### src/rtl/seq_detect_param.sv
// seq_detect_param: runtime-programmable serial pattern detector.
// A PAT_W-bit pattern (MSB received first) is compared against the last
// PAT_W-1 accepted bits plus the bit currently on 'in'. The Mealy output
// 'out' fires in the completing cycle, 'out_q' is its registered copy, and
// 'match_cnt' is a saturating count of matches since reset or pattern load.
module seq_detect_param #(
  parameter int unsigned        PAT_W   = 4,
  parameter logic [PAT_W-1:0]   PATTERN = 4'b1001,
  parameter bit                 OVERLAP = 1'b1,
  parameter int unsigned        CNT_W   = 8
) (
  input  logic             clk,
  input  logic             rst,
  input  logic             in,
  input  logic             en,
  input  logic             pat_load,
  input  logic [PAT_W-1:0] pat_in,
  output logic             out,
  output logic             out_q,
  output logic [CNT_W-1:0] match_cnt
);

  // Fill counter only needs to reach PAT_W-1; keep at least one bit.
  localparam int unsigned      FILL_W    = (PAT_W > 2) ? $clog2(PAT_W) : 1;
  localparam logic [FILL_W-1:0] FILL_FULL = FILL_W'(PAT_W - 1);
  localparam logic [CNT_W-1:0]  CNT_MAX   = {CNT_W{1'b1}};

  // Saturating increment for the match counter: never wraps to zero.
  function automatic logic [CNT_W-1:0] sat_inc(input logic [CNT_W-1:0] value);
    if (value == CNT_MAX) begin
      return value;
    end else begin
      return value + CNT_W'(1);
    end
  endfunction

  // History fill level grows by one per accepted bit and sticks at full.
  function automatic logic [FILL_W-1:0] fill_inc(input logic [FILL_W-1:0] value);
    if (value == FILL_FULL) begin
      return value;
    end else begin
      return value + FILL_W'(1);
    end
  endfunction

  // Registered state
  logic [PAT_W-1:0] pat_r;
  logic [PAT_W-2:0] hist_r;
  logic [FILL_W-1:0] fill_r;
  logic             out_q_r;
  logic [CNT_W-1:0] match_cnt_r;

  // Combinational helpers
  logic [PAT_W-1:0] window_s;
  logic             full_s;
  logic             hit_s;
  logic             out_s;
  logic [PAT_W-1:0] pat_nxt_s;
  logic [PAT_W-2:0] hist_nxt_s;
  logic [FILL_W-1:0] fill_nxt_s;
  logic [CNT_W-1:0] cnt_nxt_s;

  // Mealy match: full history plus the live bit equals the stored pattern.
  // Reset and load both suppress the output and discard the live bit.
  always_comb begin
    window_s = {hist_r, in};
    full_s   = (fill_r == FILL_FULL);
    hit_s    = (window_s == pat_r);
    if (rst || pat_load || !en) begin
      out_s = 1'b0;
    end else begin
      out_s = full_s & hit_s;
    end
  end

  // Next-state for pattern, history and fill; load wins over data.
  always_comb begin
    pat_nxt_s  = pat_r;
    hist_nxt_s = hist_r;
    fill_nxt_s = fill_r;
    if (pat_load) begin
      pat_nxt_s  = pat_in;
      hist_nxt_s = {(PAT_W-1){1'b0}};
      fill_nxt_s = {FILL_W{1'b0}};
    end else if (en) begin
      if (out_s && (OVERLAP == 1'b0)) begin
        // Non-overlapping mode: a match consumes the whole window.
        hist_nxt_s = {(PAT_W-1){1'b0}};
        fill_nxt_s = {FILL_W{1'b0}};
      end else begin
        hist_nxt_s = window_s[PAT_W-2:0];
        fill_nxt_s = fill_inc(fill_r);
      end
    end else begin
      hist_nxt_s = hist_r;
      fill_nxt_s = fill_r;
    end
  end

  // Next-state for the saturating match counter; load clears it.
  always_comb begin
    cnt_nxt_s = match_cnt_r;
    if (pat_load) begin
      cnt_nxt_s = {CNT_W{1'b0}};
    end else if (out_s) begin
      cnt_nxt_s = sat_inc(match_cnt_r);
    end else begin
      cnt_nxt_s = match_cnt_r;
    end
  end

  // State update with synchronous reset taking priority over everything.
  always_ff @(posedge clk) begin
    if (rst) begin
      pat_r       <= PATTERN;
      hist_r      <= {(PAT_W-1){1'b0}};
      fill_r      <= {FILL_W{1'b0}};
      out_q_r     <= 1'b0;
      match_cnt_r <= {CNT_W{1'b0}};
    end else begin
      pat_r       <= pat_nxt_s;
      hist_r      <= hist_nxt_s;
      fill_r      <= fill_nxt_s;
      out_q_r     <= out_s;
      match_cnt_r <= cnt_nxt_s;
    end
  end

  assign out       = out_s;
  assign out_q     = out_q_r;
  assign match_cnt = match_cnt_r;

endmodule

### config.mk
export PLATFORM = asap7
export DESIGN_NAME = seq_detect_param
export DESIGN_NICKNAME = d
export VERILOG_FILES = /design/src/rtl/seq_detect_param.sv
export SDC_FILE = /design/constraint.sdc
export NUM_CORES = 1
export LEC_CHECK = 0
export BUFFER_PORTS_ARGS = -buffer_cell BUFx2_ASAP7_75t_R
export CORE_ASPECT_RATIO = 1.4
export CORE_MARGIN = 0.75
export CORE_UTILIZATION = 53
export CORNER = TC
export CTS_CLUSTER_DIAMETER = 10
export DETAILED_ROUTE_END_ITERATION = 6
export PLACE_DENSITY = 0.78
export SLEW_MARGIN = 40
export SYNTH_ARGS = -nofsm -noshare
export SYNTH_HDL_FRONTEND = slang
export SYNTH_SLANG_ARGS = --single-unit
### constraint.sdc
# times in ps, capacitances in fF
create_clock -name clk -period 340 [get_ports clk]
set_input_delay 34 -clock clk [delete_from_list [all_inputs] [get_ports clk]]
set_output_delay 34 -clock clk [all_outputs]
set_load 1 [all_outputs]
==> flow_metrics.py, run 1 <==
metrics = {
    "critical_path": {
        "cp-startpoint": "hist_r[0]",
        "r2r_start": "hist_r[0]",
        "critPathRequiredTime_ps": 377,
        "endpoint_kind": "flop",
        "cp_num_buf_inv": 0,
        "slowest_delay_ps": 70,
        "cp-start-kind": "flop",
        "worstPathArrival_ps": 335,
        "critical_path.top_delay_family": "simple AND/OR/NAND/NOR gates",
        "rr_worst_depth": 5,
        "slowest_stage": "DFFHQNx1",
        "endpoint": "match_cnt[6]",
        "r2r_slack_ps": 42,
        "cpMostUsedCell": "OR5x1",
        "cp_max_fo": 8,
        "r2r_end": "match_cnt[6]",
        "crit_type": "flop to flop",
        "cp.depth": 5,
        "path_cells": "XOR2x1 > OR5x1 > OR5x1 > NAND2x1 > AND3x2",
    },
    "power": {
        "power_frac_clock_pct": 31.4,
        "power_frac_comb_pct": 8.4,
        "power.total_mw": 0.108,
        "power_density_nw_per_um2": 7370,
        "power.sequential.fraction_pct": 60.2,
        "p_leak_nw": 12.0,
        "p_int_mw": 0.0832,
        "vdd_ir_drop_max_mv": 3.58,
        "p_sw_mw": 0.0251,
        "switching_share_pct": 23.1,
    },
    "grt": {
        "grt_util_m2_pct": 10.6,
        "grt_pass1_wl_um": 314,
        "use_m3_pct": 14.3,
        "first_global_vias": 868,
        "gr-total-overflow": 0,
        "use_m4_pct": 2.53,
        "busiest_layer": "M3",
        "gr-usage-all-layers_pct": 6.49,
        "grt_max_degree": 14,
    },
    "synthesis": {
        "synth-simple-area-share_pct": 31.9,
        "synth_top_area_share_pct": 43.2,
        "synth_async_sr_flop_share_pct": 0,
        "yosysUniqueCellTypes": 22,
        "avgSynthCellArea_um2": 0.128,
        "yosysMostFrequentCell": "DFFHQNx1",
        "synth.net_count": 104,
        "synth_top_cell_by_area": "DFFHQNx1",
        "ys.flop_type": "DFFHQNx1",
        "syn_area_um2": 12.2,
        "seq_area_frac_synth_pct": 43.2,
        "ys_top_cells_by_area": "DFFHQNx1 (43%), NAND2x1 (7.9%), OA211x2 (5.8%)",
        "synth_compound_area_share_pct": 11.6,
        "synth_xor_area_share_pct": 5.40,
        "synth_common_cells": "DFFHQNx1 (18), INVx1 (14), NAND2x1 (11)",
        "synthAdderAreaFrac_pct": 0,
        "synth_comb_area_leader": "simple AND/OR/NAND/NOR gates",
        "synthCells": 95,
        "ys_ff_latch": 18,
        "yosysWarnings": 1,
    },
    "route": {
        "wire_per_inst_um": 1.18,
        "routed_wirelength_um": 182,
        "drt_first_pass_iters": 2,
        "vias": 840,
        "drc": 0,
        "viasPerCell": 5.45,
        "ant_nets": 0,
        "drt_iter0_drc": 22,
    },
    "placement": {
        "port_buffers": 18,
        "place_hpwl_um": 151,
        "gp_congestion": 0.470,
        "dp.cells": 150,
    },
    "sta": {
        "maxSlewHeadroom_pct": 72.8,
        "clock_skew_ps": 3.89,
        "fmaxAchievable_ghz": 3.36,
        "grt_setup_unrepaired": "false",
        "setup_tns_ps": 0,
        "maxSlewViolCount": 0,
        "period_minus_slack_ps": 298,
        "hold_violations": 0,
        "worst-slew-pin-transition_ps": 87.0,
        "final-setup-viol-count": 0,
        "period_share_pct": 87.6,
    },
    "floorplan": {
        "die_h_um": 7.17,
        "coreArea_um2": 21.6,
        "initial_core_util_pct": 56.4,
        "ios": 19,
        "die_w_um": 5.55,
        "die-area_um2": 39.8,
        "core.rowCount": 20,
    },
    "final_layout": {
        "finalNonFillerCells": 154,
        "area_delta_synth_final_pct": 20.7,
        "drive_above_1_share_pct": 34.2,
        "final_nets": 124,
        "utilization_pct": 68.0,
        "antennaDiodeCount": 0,
    },
    "run": {
        "maxCapViolations": 0,
    },
    "hold_path": {
        "min_path_type": "primary input to flop",
    },
    "clock_network": {
        "cts_setup_buffers": 0,
        "clk_latency_ps": 46,
        "h-tree-depth": 1,
        "cts_sinks": 18,
        "clockBufferDepth": 2,
        "cts_hold_buf": 0,
        "cts_inserted_buffers": 3,
        "cts_tree": "done",
        "ctsResizeCount": 0,
        "path_clk_slew_ps": 32,
        "root_buffer": "BUFx2",
    },
    "run_status": {
        "outcome": "finished, final reports clean",
    },
}
## power by group through the flow
stage          clock, mW  sequential (mW)  combinational (mW)
2_1_floorplan          0           0.0677             0.00662
3_3_place_gp           0           0.0679             0.00898
3_5_place_dp           0           0.0679             0.00911
4_1_cts           0.0340           0.0652             0.00912
5_1_grt           0.0364           0.0653             0.00966
6_report          0.0340           0.0651             0.00914
## cell families after synthesis
family	after synthesis
simple gates	42
flops	18
buf+inv	18
compound gates	13
xor+xnor	4
## stage by stage
step / hold slack [ps] / setup WS [ps] / area, µm²
2_1_floorplan: 39.7 / 51.0 / 12.2
3_3_place_gp: 58.7 / 44.1 / 14.3
3_5_place_dp: 61.3 / 39.7 / 14.3
4_1_cts: 9.34 / 42.3 / 14.7
5_1_grt: 6.64 / 36.1 / 14.7
6_report: 9.03 / 42.1 / 14.7
## layout by cell type (no fill, tap or decap)
cell type,synthesis,routed
AND2x2,3,3
AND3x1,4,4
AND3x2,1,1
AO21x1,3,3
AOI21x1,1,1
BUFx2,2,21
BUFx4f,0,1
DFFHQNx1,18,18
INVx1,14,14
INVx2,1,1
NAND2x1,11,11
NOR2x1,7,7
OA211x2,6,6
OA21x2,1,1
OAI21x1,2,2
OR2x2,2,2
OR3x1,5,5
OR4x1,5,5
OR5x1,4,4
XNOR2x2,1,1
XOR2x1,1,1
XOR2x2,2,2
## per-layer routing
| layer | wire (µm) | share of wire [%] | vias up |
|---|---|---|---|
| M6 | 0 | 0 | 0 |
| M1 | - | - | 353 |
| M7 | 0 | 0 | - |
| M3 | 98 | 54 | 49 |
| M2 | 60 | 33 | 429 |
| M4 | 15 | 8.2 | 9 |
| M5 | 8 | 4.4 | 0 |
## final cells by class
type / count / area (µm²)
sequential: 18 / 5.25
tap: 40 / 1.17
clock buffer: 4 / 0.335
inverter: 15 / 0.671
fill: 145 / 6.90
multi-input combinational: 59 / 5.95
timing repair buffer: 18 / 1.31
## worst min-delay path by stage
stage / slack (ps) / cells after the start / from / end
2_1_floorplan: 40 / 1 / rst / pat_r[0]
3_3_place_gp: 59 / 1 / match_cnt[5] / match_cnt[5]
3_5_place_dp: 61 / 1 / match_cnt[5] / match_cnt[5]
4_1_cts: 9 / 2 / rst / pat_r[3]
5_1_grt: 7 / 2 / rst / pat_r[3]
6_report: 9 / 2 / rst / pat_r[3]
## sequential cells by signal, indices dropped and copies added, names as in the netlist
name,flops
out_q,1
pat_r,4
match_cnt,8
fill_r,2
hist_r,3
(Power assumes the default switching activity.)
==> run 2: changes to the inputs <==
--- a/config.mk
+++ b/config.mk
@@ -5,14 +5,17 @@
 export SDC_FILE = /design/constraint.sdc
 export NUM_CORES = 1
 export LEC_CHECK = 0
+export ABC_AREA = 1
+export ABC_CLOCK_PERIOD_IN_PS = 340
 export BUFFER_PORTS_ARGS = -buffer_cell BUFx2_ASAP7_75t_R
 export CORE_ASPECT_RATIO = 1.4
 export CORE_MARGIN = 0.75
-export CORE_UTILIZATION = 53
+export CORE_UTILIZATION = 55
 export CORNER = TC
 export CTS_CLUSTER_DIAMETER = 10
 export DETAILED_ROUTE_END_ITERATION = 6
 export PLACE_DENSITY = 0.78
+export SKIP_LAST_GASP = 1
 export SLEW_MARGIN = 40
 export SYNTH_ARGS = -nofsm -noshare
 export SYNTH_HDL_FRONTEND = slang
==> run 2 against run 1 <==
Maximum frequency is 3.2% higher; clock skew is 0.46 ps lower; cell count up 36%; critical endpoint is now out; non-clock buffer count did not move; sequential power up 1%; die area rose by 29%; highest routed layer unchanged; cell area up 38%; combinational power grew 110%.
==> flow_metrics.py, run 2 <==
metrics = {
    "final_layout": {
        "drive_above_1_share_pct": 34.0,
        "final_cell_mix": "NOR2x1 (26), INVx1 (21), BUFx2 (21), DFFHQNx1 (18)",
        "utilization_pct": 66.0,
        "final_common_cell": "NOR2x1",
        "finalNonFillerCells": 210,
        "area_delta_synth_final_pct": 16.2,
        "final_nets": 172,
        "antennaDiodeCount": 0,
        "n_fill_cell": 180,
        "largest_reg_flops": 8,
    },
    "route": {
        "viasPerCell": 5.22,
        "routed_wirelength_um": 275,
        "vias": 1097,
        "m3_length_um": 171,
        "wire_per_inst_um": 1.31,
        "m4_length_um": 12,
        "drt_iter0_drc": 4,
        "ant_nets": 0,
        "drc": 0,
        "drt_first_pass_iters": 2,
        "wl_m2_um": 85,
    },
    "critical_path": {
        "worstPathArrival_ps": 255,
        "critPathRequiredTime_ps": 306,
        "endpoint_kind": "output port",
        "r2r_slack_ps": 97,
        "r2r_start": "match_cnt[0]",
        "cp-start-kind": "flop",
        "crit_type": "flop to output port",
        "r2r_end": "match_cnt[5]",
        "cp_max_fo": 4,
        "rr_worst_depth": 7,
    },
    "grt": {
        "first_global_vias": 1141,
        "grt_max_degree": 15,
        "gr-total-overflow": 0,
        "grt_pass1_wl_um": 464,
        "gr-usage-all-layers_pct": 7.35,
    },
    "synthesis": {
        "synth.net_count": 151,
        "ys_top_cells_by_area": "DFFHQNx1 (30%), NOR2x1 (13%), OAI21x1 (6.7%)",
        "avgSynthCellArea_um2": 0.123,
        "yosysUniqueCellTypes": 23,
        "synth_top_area_share_pct": 30.0,
        "yosysWarnings": 1,
        "synth_async_sr_flop_share_pct": 0,
        "synth_top_cell_by_area": "DFFHQNx1",
        "ys_ff_latch": 18,
        "synthCells": 142,
        "syn_area_um2": 17.5,
        "ys.flop_type": "DFFHQNx1",
        "yosysMostFrequentCell": "NOR2x1",
        "synth_common_cells": "NOR2x1 (26), INVx1 (21), DFFHQNx1 (18)",
        "seq_area_frac_synth_pct": 30.0,
    },
    "power": {
        "power.total_mw": 0.120,
        "p_leak_nw": 16.0,
        "vdd_ir_drop_max_mv": 1.97,
        "power_density_nw_per_um2": 5910,
    },
    "sta": {
        "worst-slew-pin-transition_ps": 83.1,
        "period_share_pct": 84.9,
        "fmaxAchievable_ghz": 3.46,
        "final-setup-viol-count": 0,
        "maxSlewHeadroom_pct": 74.0,
        "timing.hold.ws_ps": 4.29,
        "clock_skew_ps": 3.43,
        "grt_setup_unrepaired": "false",
        "setup_tns_ps": 0,
        "period_minus_slack_ps": 289,
        "maxSlewViolCount": 0,
        "hold_violations": 0,
    },
    "clock_network": {
        "clockBufferDepth": 2,
        "cts_inserted_buffers": 3,
        "cts_hold_buf": 0,
        "cts_setup_buffers": 0,
        "ctsResizeCount": 0,
        "path_clk_slew_ps": 34,
        "cts_tree": "done",
        "h-tree-depth": 1,
        "root_buffer": "BUFx2",
        "cts_sinks": 18,
        "clk_latency_ps": 46,
    },
    "placement": {
        "port_buffers": 18,
        "place_hpwl_um": 240,
        "gp_congestion": 0.487,
        "dp.cells": 206,
    },
    "floorplan": {
        "die_h_um": 8.17,
        "die_w_um": 6.26,
        "ios": 19,
        "core.rowCount": 24,
        "initial_core_util_pct": 56.8,
        "coreArea_um2": 30.8,
        "die-area_um2": 51.2,
    },
    "run_status": {
        "outcome": "finished, final reports clean",
    },
    "run": {
        "maxCapViolations": 0,
    },
    "hold_path": {
        "min_path_type": "primary input to flop",
        "worstHoldStart": "pat_in[0]",
        "hold_depth": 3,
        "hold_end": "pat_r[0]",
    },
}
[run 2: layout make-up]
| class | count | area, µm² | area share [%] |
|---|---|---|---|
| multi-input combinational | 95 | 10.7 | 52.8 |
| sequential | 18 | 5.25 | 25.8 |
| tap | 48 | 1.40 | 6.89 |
| timing repair buffer | 18 | 1.31 | 6.46 |
| inverter | 27 | 1.28 | 6.32 |
| clock buffer | 4 | 0.335 | 1.65 |
[run 2: logic make-up after synthesis]
family	count (synthesis)	synth area share, %
buffers and inverters	29	8.59
AND/OR/NAND/NOR	59	37.2
AO/OA/AOI/OAI	31	19.6
XOR/XNOR	5	4.59
flip-flops	18	30.0
[run 2: worst max path at each step]
stage	from	to	slack (ps)	cells past startpoint
2_1_floorplan	match_cnt[0]	match_cnt[0]	112	7
3_3_place_gp	pat_load	match_cnt[0]	93	7
3_5_place_dp	pat_load	match_cnt[6]	86	9
4_1_cts	hist_r[1]	out	51	5
5_1_grt	hist_r[1]	out	42	5
6_report	hist_r[1]	out	51	5
[run 2: worst max-delay path, cell delays in order, from the launching register on]
cell,delay [ps]
DFFHQNx1,73
INVx1,25
NAND2x1,23
AND4x1,40
AND3x1,27
BUFx2,19
[run 2: power breakdown]
| group | switching (mW) | internal, mW | leakage [nW] |
|---|---|---|---|
| sequential | 0.00210 | 0.0638 | 3.98 |
| clock | 0.0207 | 0.0145 | 0.341 |
| combinational | 0.0115 | 0.00742 | 11.7 |
[run 2: layer usage]
metal	part of all wire [%]	global-route usage (%)	vias up
M5	1.8	1.66	0
M1	-	-	479
M7	0	0	-
M2	31	12.7	575
M6	0	0	0
M3	62	18.4	33
M4	4.4	1.70	10
[run 2: stage by stage]
step / instance area, µm² / worst slack [ps]
after floorplan: 17.5 / 112
after CTS: 20.3 / 51.0
final: 20.3 / 51.2
after global routing: 20.3 / 41.7
after detailed placement: 20.0 / 86.0
after global placement: 20.0 / 93.0
